===== config.mk =====
export PLATFORM = ihp-sg13g2
export DESIGN_NAME = cpu_exec_controller
export DESIGN_NICKNAME = d
export VERILOG_FILES = /design/src/rtl/cpu_exec_controller.sv
export SDC_FILE = /design/constraint.sdc
export NUM_CORES = 1
export LEC_CHECK = 0
export BUFFER_PORTS_ARGS = -buffer_cell sg13g2_buf_4
export CAP_MARGIN = 20
export CORE_MARGIN = 22
export CORE_UTILIZATION = 60
export DETAILED_ROUTE_END_ITERATION = 6
export PLACE_DENSITY_LB_ADDON = 0.12
export REMOVE_ABC_BUFFERS = 1
export SYNTH_ARGS = -nofsm -noshare
export SYNTH_HDL_FRONTEND = slang
export SYNTH_SLANG_ARGS = --single-unit

===== constraint.sdc =====
create_clock -name clock -period 1.7 [get_ports clock]
set_input_delay 0.255 -clock clock [delete_from_list [all_inputs] [get_ports clock]]
set_output_delay 0.255 -clock clock [all_outputs]
set_load 0.02 [all_outputs]

===== src/rtl/cpu_exec_controller.sv =====
// Run/step/breakpoint sequencer for the four-bit CPU.
// Converts front-panel presses into single-clock execute strobes.
module cpu_exec_controller #(
  parameter int RATE_BITS = 10,
  parameter int PC_BITS   = 3
) (
  input  logic               clock,
  input  logic               reset,
  input  logic               stepPressed,
  input  logic               runPressed,
  output logic               pressAck,
  input  logic               breakEnable,
  input  logic [PC_BITS-1:0] breakAddr,
  input  logic [PC_BITS-1:0] pc,
  output logic               execStrobe,
  output logic [2:0]         state,
  output logic               running,
  output logic [7:0]         instrCount
);

  typedef enum logic [2:0] {
    HALT        = 3'd0,
    STEP_EXEC   = 3'd1,
    STEP_SETTLE = 3'd2,
    RUN         = 3'd3,
    BREAK       = 3'd4
  } state_t;

  localparam logic [RATE_BITS-1:0] RATE_ZERO = {RATE_BITS{1'b0}};
  localparam logic [RATE_BITS-1:0] RATE_ONE  = RATE_BITS'(32'd1);
  localparam logic [RATE_BITS-1:0] RATE_MAX  = {RATE_BITS{1'b1}};

  state_t               state_r;
  state_t               next_state_s;
  logic [RATE_BITS-1:0] rate_cnt_r;
  logic [RATE_BITS-1:0] rate_cnt_next_s;
  logic                 skip_break_r;
  logic                 skip_break_next_s;
  logic                 exec_strobe_r;
  logic                 exec_strobe_next_s;
  logic                 press_ack_r;
  logic                 press_ack_next_s;
  logic                 running_r;
  logic [7:0]           instr_count_r;
  logic                 terminal_s;
  logic                 break_hit_s;

  assign terminal_s  = (rate_cnt_r == RATE_MAX);
  // skipBreak lets a resumed run execute the instruction it trapped on.
  assign break_hit_s = breakEnable & (pc == breakAddr) & ~skip_break_r;

  // Next-state, strobe and acknowledge decisions.
  always_comb begin
    next_state_s       = state_r;
    rate_cnt_next_s    = rate_cnt_r;
    skip_break_next_s  = skip_break_r;
    exec_strobe_next_s = 1'b0;
    press_ack_next_s   = 1'b0;
    case (state_r)
      HALT, BREAK: begin
        if (runPressed) begin
          next_state_s      = RUN;
          rate_cnt_next_s   = RATE_ZERO;
          skip_break_next_s = 1'b1;
          press_ack_next_s  = 1'b1;
        end else if (stepPressed) begin
          next_state_s       = STEP_EXEC;
          exec_strobe_next_s = 1'b1;
          press_ack_next_s   = 1'b1;
        end else begin
          next_state_s = state_r;
        end
      end
      STEP_EXEC: begin
        next_state_s = STEP_SETTLE;
      end
      STEP_SETTLE: begin
        next_state_s = HALT;
      end
      RUN: begin
        rate_cnt_next_s = rate_cnt_r + RATE_ONE;
        if (runPressed) begin
          next_state_s     = HALT;
          press_ack_next_s = 1'b1;
        end else if (terminal_s) begin
          if (break_hit_s) begin
            next_state_s = BREAK;
          end else begin
            exec_strobe_next_s = 1'b1;
            skip_break_next_s  = 1'b0;
          end
        end else begin
          next_state_s = RUN;
        end
      end
      default: begin
        next_state_s = HALT;
      end
    endcase
  end

  // State, counters and registered outputs with synchronous reset.
  always_ff @(posedge clock) begin
    if (reset) begin
      state_r       <= HALT;
      rate_cnt_r    <= RATE_ZERO;
      skip_break_r  <= 1'b0;
      exec_strobe_r <= 1'b0;
      press_ack_r   <= 1'b0;
      running_r     <= 1'b0;
      instr_count_r <= 8'd0;
    end else begin
      state_r       <= next_state_s;
      rate_cnt_r    <= rate_cnt_next_s;
      skip_break_r  <= skip_break_next_s;
      exec_strobe_r <= exec_strobe_next_s;
      press_ack_r   <= press_ack_next_s;
      running_r     <= (next_state_s == RUN);
      instr_count_r <= instr_count_r + {7'd0, exec_strobe_r};
    end
  end

  assign state      = state_r;
  assign execStrobe = exec_strobe_r;
  assign pressAck   = press_ack_r;
  assign running    = running_r;
  assign instrCount = instr_count_r;

endmodule

# Word level (Yosys, flattened, before mapping)
# Index checks and enable logic that the tools add are counted.
# Widths: inputs -> output; s select.
# totals
register_bits	25
in_bits	11
out_inout_bits	14
word_cells	49
# op_classes
add_sub_neg	2
eq_ne	10
mux	22
bitwise_logic	3
n_reduce_logical	5
# op_table
cell	count
$pmux 10 s2	1
$mux 3	5
$mux 1	11
$add 10x1->10 const B	1
$eq 10x10->1 const B	1
$mux 10	1
$pmux 3 s3	1
$add 8x1->8	1
$ne 2x2->1 const B	4
$eq 3x2->1 const B	2
$pmux 1 s2	3
$reduce_and 5->1	1
$eq 3x1->1 const B	1
$eq 3x3->1	1
$eq 3x3->1 const B	1
$logic_not 3->1	1
$and 1x1->1	2
$reduce_and 2->1	1
$reduce_bool 2->1	1
$reduce_or 2->1	1
$not 1->1	1

# Depth between registers and ports, before layout
# Gate-level depths: netlist of the first run.
# logic_depth
depth_word	8
ltp_mapped	5
mapped_depth_nobuf	4

# Worst setup path after synthesis of the first run
# Ideal clock, no wire load.
# synth_timing
path_kind	reg2reg
from	register state_r[0], in the netlist state[0]
to	register rate_cnt_r[6]
setup_ps	138
t_arrival_ps	819
required_ps	1562
slack_ps	743
stages_incl_launch_ff	6
n_path_buf	1
period_less_slack_ps	957
cell_sequence	dfrbpq_1 > nor2b_2 > and2_1 > buf_2 > o21ai_1 > a221oi_1
# synth_via
elab_chain_cells	4
word_cells_on_any_way	8
cone_classes	eq/ne (3); mux (1); reduce/logical (4)
# synth_lines
item	line	rtl
start: declaration	33	state_t state_r;
start signal: assignment	113	state_r <= next_state_s;
$eq 3x3->1 or $logic_not 3->1 (tied branches)	59	case (state_r)
$reduce_or 2->1	59	
$ne 2x2->1 (no line) or $reduce_bool 2->1 (tied branches)	-	
$reduce_and 2->1 (no line)	-	
end signal: assignment	114	rate_cnt_r <= rate_cnt_next_s;
end: declaration	35	logic [RATE_BITS-1:0] rate_cnt_r;
# Parallel ways exist; a longest one is shown, timed or not.
# A chain may end at the register's enable or synchronous reset.

# Final worst setup path of the first run
# layout_timing
from	register state_r[0], in the netlist state[0]
to	register rate_cnt_r[8]
# The elaborated chain is that of the path after synthesis.

==> flow_summary_export.csv, run 1 <==
group,metric,value,unit
synthesis,yosysTopAreaCellShare,0.506,
worst_setup_path,cpMaxStageDelayCell,"dfrbpq_1",
synthesis,synthesis.area_per_instance,16.8,um^2
power,power_leakage,70.4,nW
cells_and_area,syn_to_final_growth,23.1,%
sta,finalSetupTns,0,ns
synthesis,synth.distinct_cells,30,
drt,avgRoutedWirePerCell,21.4,um
place,io_buffers,24,
drt,drt-pass1-iter-count,4,
worst_setup_path,path_delay_family,"simple AND/OR/NAND/NOR gates",
drt,metal4_length,163,um
global_route,antenna_found_initial,0,
sta,worst_slew_pin_slew,0.249,ns
sta,clock_skew,0.0115,ns
die,row_count,16,
cts,cts.root.buffer_cell,"buf_2",
job,cap_violations,0,
synthesis,yosysSeqAreaShare,0.506,
sta,drv_slew,0,
cts,cts_sinks,25,
worst_setup_path,crit_path_max_fanout,7,
global_route,grt_pass1_wl,7090,um
synthesis,yosys.area.top_type,"dfrbpq_1",
drt,vias,1174,
sta,rsz0062_at_grt,"false",
sta,max_slew_margin,0.901,
global_route,gr-total-overflow,0,
worst_setup_path,critPathArrivalTime,1.21,ns
global_route,grtUsageTotal,0.0572,
status,status,"finished, final reports clean",
global_route,grt_max_degree,9,
synthesis,synth_common_cells,"dfrbpq_1, nor2_1, o21ai_1",
cells_and_area,nets,209,
worst_setup_path,crit_chain,"nor2b_2, and2_1, buf_1, nand2_1, a221oi_1",
die,die_area,11600,um^2
cts,clk_pin_slew,0.08,ns
cts,cts_tree,"built",
synthesis,synthMostInstantiatedCell,"dfrbpq_1",
cts,cts_setup_buffers,0,
worst_hold_path,hold_path_class,"input pin to register",
cells_and_area,postLayoutCellArea,2980,um^2
drt,ant_nets,0,
cells_and_area,n_antenna_cell,0,
cts,cts.repair.resized,0,
sta,period_share,0.670,
cells_and_area,nFillCells,168,
sta,finalSetupViolations,0,
place,place_hpwl,3420,um
die,die_x,107,um
power,combPwrFrac,0.092,
cts,cts_hold_buf,0,
power,internal_power,0.000915,W
power,report.power.total,0.00111,W
worst_setup_path,critical_path_buf_inv_count,1,
power,cellPowerDensity,373,nW/um^2
drt,drtIter0Drc,75,
cells_and_area,utilization,0.777,
power,irDropWorstVdd,0.00195,V
worst_setup_path,worstSetupPathType,"register to register",
synthesis,ys.flop_type,"dfrbpq_1",
cells_and_area,drive_above_1_share,0.176,
die,well_tap_count,0,
sta,fmax,0.878,GHz
synthesis,netlist_instances,144,
cts,cts_buffer_depth,2,
synthesis,mappedNetlistArea,2420,um^2
place,place_congestion,0.453,
drt,metal3_wirelength,1630,um
synthesis,ys_ff_latch,25,
power,power_switching_share,0.177,
drt,drt-metal2-wl,2470,um
cts,cts_max_level,2,
synthesis,yosysWarnings,1,
die,fp.dieH,107,um
drt,vias_per_cell,5.90,
sta,hold_viol_final,0,
drt,wl,4270,um
sta,min_period,1.14,ns
worst_setup_path,cp-start-kind,"register",
synthesis,synthTopCellsByArea,"dfrbpq_1, nor2_1, o21ai_1, xnor2_1, xor2_1",
worst_setup_path,cp.required,1.77,ns
place,dpl_cell_area,2920,um^2
die,ios,25,
die,initial_core_util,0.631,
power,seqPwrFrac,0.736,
die,core_region_area,3830,um^2
worst_setup_path,end_kind,"register",
sta,drv_fanout,0,
power,switching_power,0.000197,W
worst_setup_path,slowest_delay,0.26,ns
global_route,first_global_vias,1158,
cts,insertion_delay,0.21,ns
power,p_clk_frac,0.172,
drt,routed.top_layer,"Metal5",
drt,drc,0,
cts,cts_made_buffers,5,
## metrics by stage
step / hold slack (ns) / instances / setup slack [ns]
final: 0.193 / 199 / 0.562
after global routing: 0.163 / 199 / 0.502
after CTS: 0.187 / 199 / 0.579
after detailed placement: 0.307 / 191 / 0.569
after global placement: 0.297 / 191 / 0.623
after floorplan: 0.274 / 161 / 0.692
## cells in the final DEF (no fill, tap or decap)
cell type   n
dfrbpq_1   25
tiehi      25
buf_4      24
nor2_1     19
o21ai_1    10
nand2_1     9
a21oi_1     9
inv_1       8
nand4_1     7
nand3_1     7
xnor2_1     6
xor2_1      6
buf_1       6
buf_2       5
nand3b_1    4
or3_1       4
and2_1      3
a221oi_1    3
nor2b_1     3
a22oi_1     2
nand2b_1    2
or4_1       2
and4_1      2
a21oi_2     2
nor2b_2     1
nor2_2      1
and3_1      1
and4_2      1
and3_2      1
nor3_1      1
## worst paths after layout
| check | start | to | slack [ns] | cells past startpoint |
|---|---|---|---|---|
| worst max-delay path | state[0] | rate_cnt_r[8] | 0.56 | 5 |
| worst min-delay path | reset | rate_cnt_r[7] | 0.19 | 2 |
| worst max register to register | state[0] | rate_cnt_r[8] | 0.56 | 5 |
| worst min register to register | skip_break_r | skip_break_r | 0.33 | 2 |
## sequential cells by signal (all words and copies together) (netlist names)
register      count
rate_cnt_r       10
instrCount        8
execStrobe        1
state             3
pressAck          1
running           1
skip_break_r      1
## logic make-up after synthesis
group                  count (synthesis)  share of synthesized area
other                                  1                    0.00300
AO/OA/AOI/OAI                         26                      0.110
flip-flops                            25                      0.506
AND/OR/NAND/NOR                       68                      0.269
XOR/XNOR                              12                     0.0720
buffers and inverters                 12                     0.0398
## power groups by stage
stage               Sequential (W)  Clock (W)  Combinational [W]
floorplan                 0.000841          0          0.0000427
global placement          0.000835          0          0.0000974
detailed placement        0.000836          0           0.000100
CTS                       0.000818   0.000195           0.000101
global route              0.000817   0.000217           0.000113
finish                    0.000818   0.000191           0.000102
## cell type report
type / count / area [um^2] / share of cell area
clock buffer: 5 / 45.4 / 0.0152
timing repair buffer: 30 / 392 / 0.132
inverter: 5 / 27.2 / 0.00914
tie: 25 / 181 / 0.0609
multi-input combinational: 106 / 1090 / 0.366
clock inverter: 3 / 16.3 / 0.00548
sequential: 25 / 1220 / 0.411
## per-layer routing
layer	GRT usage	vias to the layer above
Metal5	0	-
Metal4	0	2
Metal3	0.0741	34
Metal2	0.168	531
Metal1	-	607
## worst reg2reg max path, stage delays in order, from the launching register on
cell	delay, ns
dfrbpq_1	0.26
nor2b_2	0.17
and2_1	0.19
buf_1	0.17
nand2_1	0.08
a221oi_1	0.15
(Power assumes the default switching activity.)
==> run 2, diff against run 1 <==
--- a/config.mk
+++ b/config.mk
@@ -8,7 +8,7 @@
 export BUFFER_PORTS_ARGS = -buffer_cell sg13g2_buf_4
 export CAP_MARGIN = 20
 export CORE_MARGIN = 22
-export CORE_UTILIZATION = 60
+export CORE_UTILIZATION = 50
 export DETAILED_ROUTE_END_ITERATION = 6
 export PLACE_DENSITY_LB_ADDON = 0.12
 export REMOVE_ABC_BUFFERS = 1
==> constraint.sdc (replaced) <==
create_clock -name clock -period 1 [get_ports clock]
set_input_delay 0.15 -clock clock [delete_from_list [all_inputs] [get_ports clock]]
set_output_delay 0.15 -clock clock [all_outputs]
set_load 0.02 [all_outputs]
==> run 2 against run 1 <==
Register-to-register slack got worse by 0.54 ns. Cell count is 13% higher. Non-clock buffer count increased by 26.
==> flow_summary_export.csv, run 2 (synthesis results as in run 1) <==
group,metric,value,unit
status,status,"finished, final reports clean",
power,seqPwrFrac,0.719,
cts,insertion_delay,0.22,ns
power,internal_power,0.00159,W
worst_setup_path,rrSetupSlack,0.02,ns
cells_and_area,drive_above_1_share,0.227,
worst_setup_path,worstSetupPathType,"register to register",
place,io_buffers,24,
die,core_region_area,4700,um^2
place,dp.cells,210,
cells_and_area,top_register,"rate_cnt_r",
cts,cts_made_buffers,5,
global_route,gr-total-overflow,0,
global_route,grtUsagemetal4,0,
drt,drtIter0Drc,48,
drt,vias_per_cell,5.28,
cells_and_area,nets,235,
global_route,first_global_vias,1232,
drt,drc,0,
global_route,use_metal2,0.144,
sta,clock_skew,0.0110,ns
worst_setup_path,end_kind,"register",
die,ios,25,
worst_setup_path,slowest_delay,0.20,ns
global_route,grtUsageTotal,0.0519,
drt,drt-pass1-iter-count,4,
cts,clk_pin_slew,0.08,ns
cts,cts_buffer_depth,2,
cts,cts_sinks,25,
drt,vias,1189,
worst_setup_path,r2r_cells,4,
cts,cts.root.buffer_cell,"buf_2",
die,initial_core_util,0.514,
sta,fmax,1.02,GHz
cells_and_area,final_common_cell,"buf_4",
die,fp.dieH,114,um
cells_and_area,regArea,1240,um^2
worst_setup_path,cpMaxStageDelayCell,"dfrbpq_2",
power,power_switching_share,0.180,
die,die_x,114,um
place,place_hpwl,3560,um
global_route,grt_max_degree,9,
sta,worst_slew_pin_slew,0.167,ns
place,place_congestion,0.479,
job,cap_violations,0,
worst_setup_path,critPathArrivalTime,1.08,ns
die,row_count,18,
power,power_leakage,108,nW
sta,max_slew_margin,0.933,
worst_setup_path,r2r-end,"state[0]",
cells_and_area,n_antenna_cell,0,
cts,cts_tree,"built",
worst_hold_path,hold_path_class,"input pin to register",
worst_setup_path,crit_path_max_fanout,3,
sta,drv_fanout,0,
global_route,antenna_found_initial,0,
drt,avgRoutedWirePerCell,19.9,um
worst_hold_path,min_to,"pressAck",
sta,finalSetupViolations,0,
cells_and_area,layout_common_cells,"buf_4, tiehi, buf_1",
power,p_clk_frac,0.170,
die,well_tap_count,0,
worst_setup_path,reg2reg_from,"rate_cnt_r[3]",
cells_and_area,instances_no_fill,225,
global_route,grt.busiest_layer,"Metal2",
sta,min_period,0.976,ns
worst_setup_path,cp.required,1.11,ns
drt,wl,4490,um
worst_hold_path,hp-start,"stepPressed",
global_route,metal3_usage,0.0735,
sta,rsz0062_at_grt,"true",
die,die_area,12900,um^2
cts,cts_max_level,2,
sta,period_share,0.976,
sta,finalSetupTns,0,ns
power,combPwrFrac,0.110,
cells_and_area,largest_register_ffs,10,
cts,cts_hold_buf,0,
cells_and_area,nFillCells,243,
global_route,grt_pass1_wl,7260,um
worst_setup_path,cp-start-kind,"register",
cells_and_area,syn_to_final_growth,33.8,%
power,switching_power,0.000348,W
sta,hold_viol_final,0,
worst_setup_path,crit_chain,"and4_2, nand4_1, o21ai_1, a21oi_2",
power,cellPowerDensity,598,nW/um^2
sta,drv_slew,0,
cells_and_area,multi_input_area,1100,um^2
power,irDropWorstVdd,0.00609,V
drt,ant_nets,0,
worst_hold_path,hold_depth,3,
[run 2: changes by cell type in the layout (fill, tap and decap cells not counted)]
cell / delta
buf_4: +4
and4_2: +1
a21oi_1: -1
dfrbpq_1: -7
a21oi_2: +1
buf_8: +1
and4_1: -1
buf_1: +19
dfrbpq_2: +7
buf_2: +2
[run 2: through the flow]
step / hold WS (ns) / utilization / instance area (um^2) / worst slack (ns) / total power [W]
after floorplan: 0.200 / - / 2520 / -0.00765 / 0.00150
after global placement: 0.308 / 0.655 / 3080 / -0.0369 / 0.00161
after detailed placement: 0.316 / 0.655 / 3080 / -0.0799 / 0.00162
after CTS: 0.128 / 0.669 / 3140 / 0.0118 / 0.00193
after global routing: 0.112 / 0.688 / 3240 / -0.0369 / 0.00201
final: 0.143 / 0.688 / 3240 / 0.0243 / 0.00193
[run 2: worst max path at each step]
stage                               end  slack (ns)           from  cells past startpoint
after CTS                  skip_break_r        0.01   skip_break_r                      4
final                          state[0]        0.02  rate_cnt_r[3]                      4
after global placement     skip_break_r       -0.04          pc[1]                      5
after global routing           state[0]       -0.04  rate_cnt_r[5]                      4
after detailed placement   skip_break_r       -0.08          pc[0]                      5
after floorplan           rate_cnt_r[7]      -0.008       state[1]                      4
[run 2: cell type report]
type                    count  share of cell area
repair buffers             56               0.195
clock buffers               5              0.0140
clock inverters             3             0.00505
inverters                   5             0.00841
flip-flops and latches     25               0.383
multi-input cells         106               0.339
tie cells                  25              0.0561
[run 2: power groups by stage]
stage | logic (W) | registers, W | clock network [W]
2_1_floorplan | 0.0000726 | 0.00143 | 0
4_1_cts | 0.000201 | 0.00139 | 0.000343
5_1_grt | 0.000234 | 0.00139 | 0.000381
6_report | 0.000213 | 0.00139 | 0.000330
3_5_place_dp | 0.000199 | 0.00142 | 0
3_3_place_gp | 0.000196 | 0.00142 | 0
[run 2: what timing repair did]
| item | in CTS | in global routing |
|---|---|---|
| endpoints found under the setup margin | 2 | 14 |
| setup buffers | 0 | 7 |
| gates resized for setup | 1 | 10 |
| pin swaps | 2 | 9 |
| hold endpoints to repair | 0 | 0 |
[run 2: critical path, delay by kind of cell (launching register included)]
family / cells / cell delay (ns)
and+or+nand+nor: 2 / 0.37
AOI/OAI and AO/OA: 2 / 0.29
DFF: 1 / 0.20
[run 2: metal layers]
metal	up-vias	routed length [um]
Metal2	501	2570
Metal1	657	-
Metal4	3	139
Metal3	28	1760
Metal5	-	15
==> run 3, diff against run 2 <==
--- a/config.mk
+++ b/config.mk
@@ -10,8 +10,8 @@
 export CORE_MARGIN = 22
 export CORE_UTILIZATION = 50
 export DETAILED_ROUTE_END_ITERATION = 6
+export GPL_TIMING_DRIVEN = 1
 export PLACE_DENSITY_LB_ADDON = 0.12
-export REMOVE_ABC_BUFFERS = 1
 export SYNTH_ARGS = -nofsm -noshare
 export SYNTH_HDL_FRONTEND = slang
 export SYNTH_SLANG_ARGS = --single-unit
==> run 3 against run 2 <==
Register-to-register slack better by 0.02 ns. Global-route usage is 0.13 points lower. Non-clock buffer count is 6 lower. Largest power group unchanged. Highest routed layer is now Metal4.
==> flow_summary_export.csv, run 3 (synthesis results as in run 1) <==
group,metric,value,unit
worst_setup_path,worstSetupPathType,"register to register",
worst_setup_path,end_kind,"register",
cells_and_area,n_antenna_cell,0,
cells_and_area,layout_common_cells,"tiehi, buf_4, buf_1",
power,report.power.total,0.00193,W
cells_and_area,nFillCells,223,
place,io_buffers,24,
worst_setup_path,path_delay_family,"simple AND/OR/NAND/NOR gates",
die,initial_core_util,0.514,
sta,clock_skew,0.00683,ns
place,dpl_cell_area,3040,um^2
sta,drv_slew,0,
cells_and_area,drive_above_1_share,0.242,
place,place_hpwl,3460,um
sta,finalSetupViolations,0,
sta,fmax,1.04,GHz
drt,vias,1219,
worst_setup_path,cpMaxStageDelayCell,"dfrbpq_2",
cts,clk_pin_slew,0.08,ns
die,ios,25,
worst_setup_path,critPathArrivalTime,1.04,ns
power,irDropWorstVdd,0.00543,V
drt,drt-pass1-iter-count,4,
global_route,first_global_vias,1198,
worst_setup_path,crit_chain,"nor2b_2, and2_2, buf_8, a21oi_1, o21ai_1",
cells_and_area,final_common_cell,"tiehi",
die,row_count,18,
power,power_leakage,114,nW
cts,cts.root.buffer_cell,"buf_2",
sta,drv_fanout,0,
cells_and_area,postLayoutCellArea,3200,um^2
die,core_region_area,4700,um^2
sta,fin_ws,0.0414,ns
cts,cts_hold_buf,0,
drt,avgRoutedWirePerCell,20.2,um
sta,min_period,0.959,ns
cts,cts_tree,"built",
global_route,grt_max_degree,9,
cells_and_area,largest_register_ffs,10,
place,place_ws,0.0128,ns
sta,rsz0062_at_grt,"true",
worst_setup_path,slowest_delay,0.21,ns
global_route,grtUsageTotal,0.0506,
global_route,grt_pass1_wl,7070,um
drt,drc,0,
worst_setup_path,cp-start-kind,"register",
cells_and_area,regArea,1240,um^2
cells_and_area,syn_to_final_growth,32.3,%
die,well_tap_count,0,
cells_and_area,multi_input_area,1100,um^2
cts,cts_buffer_depth,2,
cells_and_area,top_register,"rate_cnt_r",
die,fp.dieH,114,um
global_route,antenna_found_initial,0,
worst_setup_path,crit_path_max_fanout,6,
sta,max_slew_margin,0.921,
drt,ant_nets,0,
drt,drtIter0Drc,89,
sta,hold_viol_final,0,
cells_and_area,nets,229,
worst_setup_path,cp.required,1.08,ns
sta,finalSetupTns,0,ns
sta,period_share,0.959,
worst_hold_path,hold_path_class,"input pin to register",
cts,cts_max_level,2,
cts,insertion_delay,0.21,ns
cts,cts_sinks,25,
worst_setup_path,critical_path_buf_inv_count,1,
die,die_area,12900,um^2
drt,wl,4430,um
status,status,"finished, final reports clean",
place,place_congestion,0.520,
job,cap_violations,0,
drt,vias_per_cell,5.57,
power,cellPowerDensity,604,nW/um^2
die,die_x,114,um
global_route,gr-total-overflow,0,
cts,cts_made_buffers,5,
sta,worst_slew_pin_slew,0.198,ns
## run 3: cell count changes in the layout (fill, tap and decap cells not counted), sizes merged
cell / change
buf: -6
## run 3: routing by layer
| layer | vias up | share of wire | GRT usage | wire length [um] |
|---|---|---|---|---|
| Metal3 | 28 | 0.44 | 0.0775 | 1970 |
| Metal4 | 0 | 0.030 | 0 | 134 |
| Metal5 | - | 0 | 0 | 0 |
| Metal1 | 648 | - | - | - |
| Metal2 | 543 | 0.52 | 0.132 | 2330 |
## run 3: final timing paths
kind | start | end | slack [ns] | cells after the start
hold reg to reg | skip_break_r | skip_break_r | 0.32 | 2
setup / recovery | state[0] | rate_cnt_r[5] | 0.04 | 5
hold / removal | reset | rate_cnt_r[0] | 0.1 | 2
setup reg to reg | state[0] | rate_cnt_r[5] | 0.04 | 5
## run 3: timing repair
item / in CTS / in global routing
gates resized for setup: 1 / 15
pin swaps: 1 / 8
setup buffers: 0 / 7
setup endpoints to repair: 4 / 15
## run 3: area by class of cell
cell class                      instances  area share
Sequential cell                        25       0.387
Clock buffer                            5      0.0142
Tie cell                               25      0.0567
Clock inverter                          3     0.00510
Inverter                                5     0.00851
Multi-Input combinational cell        106       0.343
Timing Repair Buffer                   50       0.185
## run 3: power by group
group | total [W] | internal (W) | switching, W
clock network | 0.000326 | 0.000110 | 0.000216
registers | 0.00139 | 0.00138 | 0.0000125
logic | 0.000218 | 0.000103 | 0.000115
## run 3: worst register-to-register path, stage by stage, from the launching register on
cell,delay [ns]
dfrbpq_2,0.21
nor2b_2,0.13
and2_2,0.18
buf_8,0.10
a21oi_1,0.07
o21ai_1,0.13
## run 3: through the flow
| stage | hold slack [ns] | std cells | utilization |
|---|---|---|---|
| floorplan | 0.266 | 168 | - |
| global placement | 0.310 | 204 | 0.647 |
| detailed placement | 0.304 | 204 | 0.647 |
| CTS | 0.0844 | 212 | 0.661 |
| global route | 0.0688 | 219 | 0.680 |
| finish | 0.0954 | 219 | 0.680 |
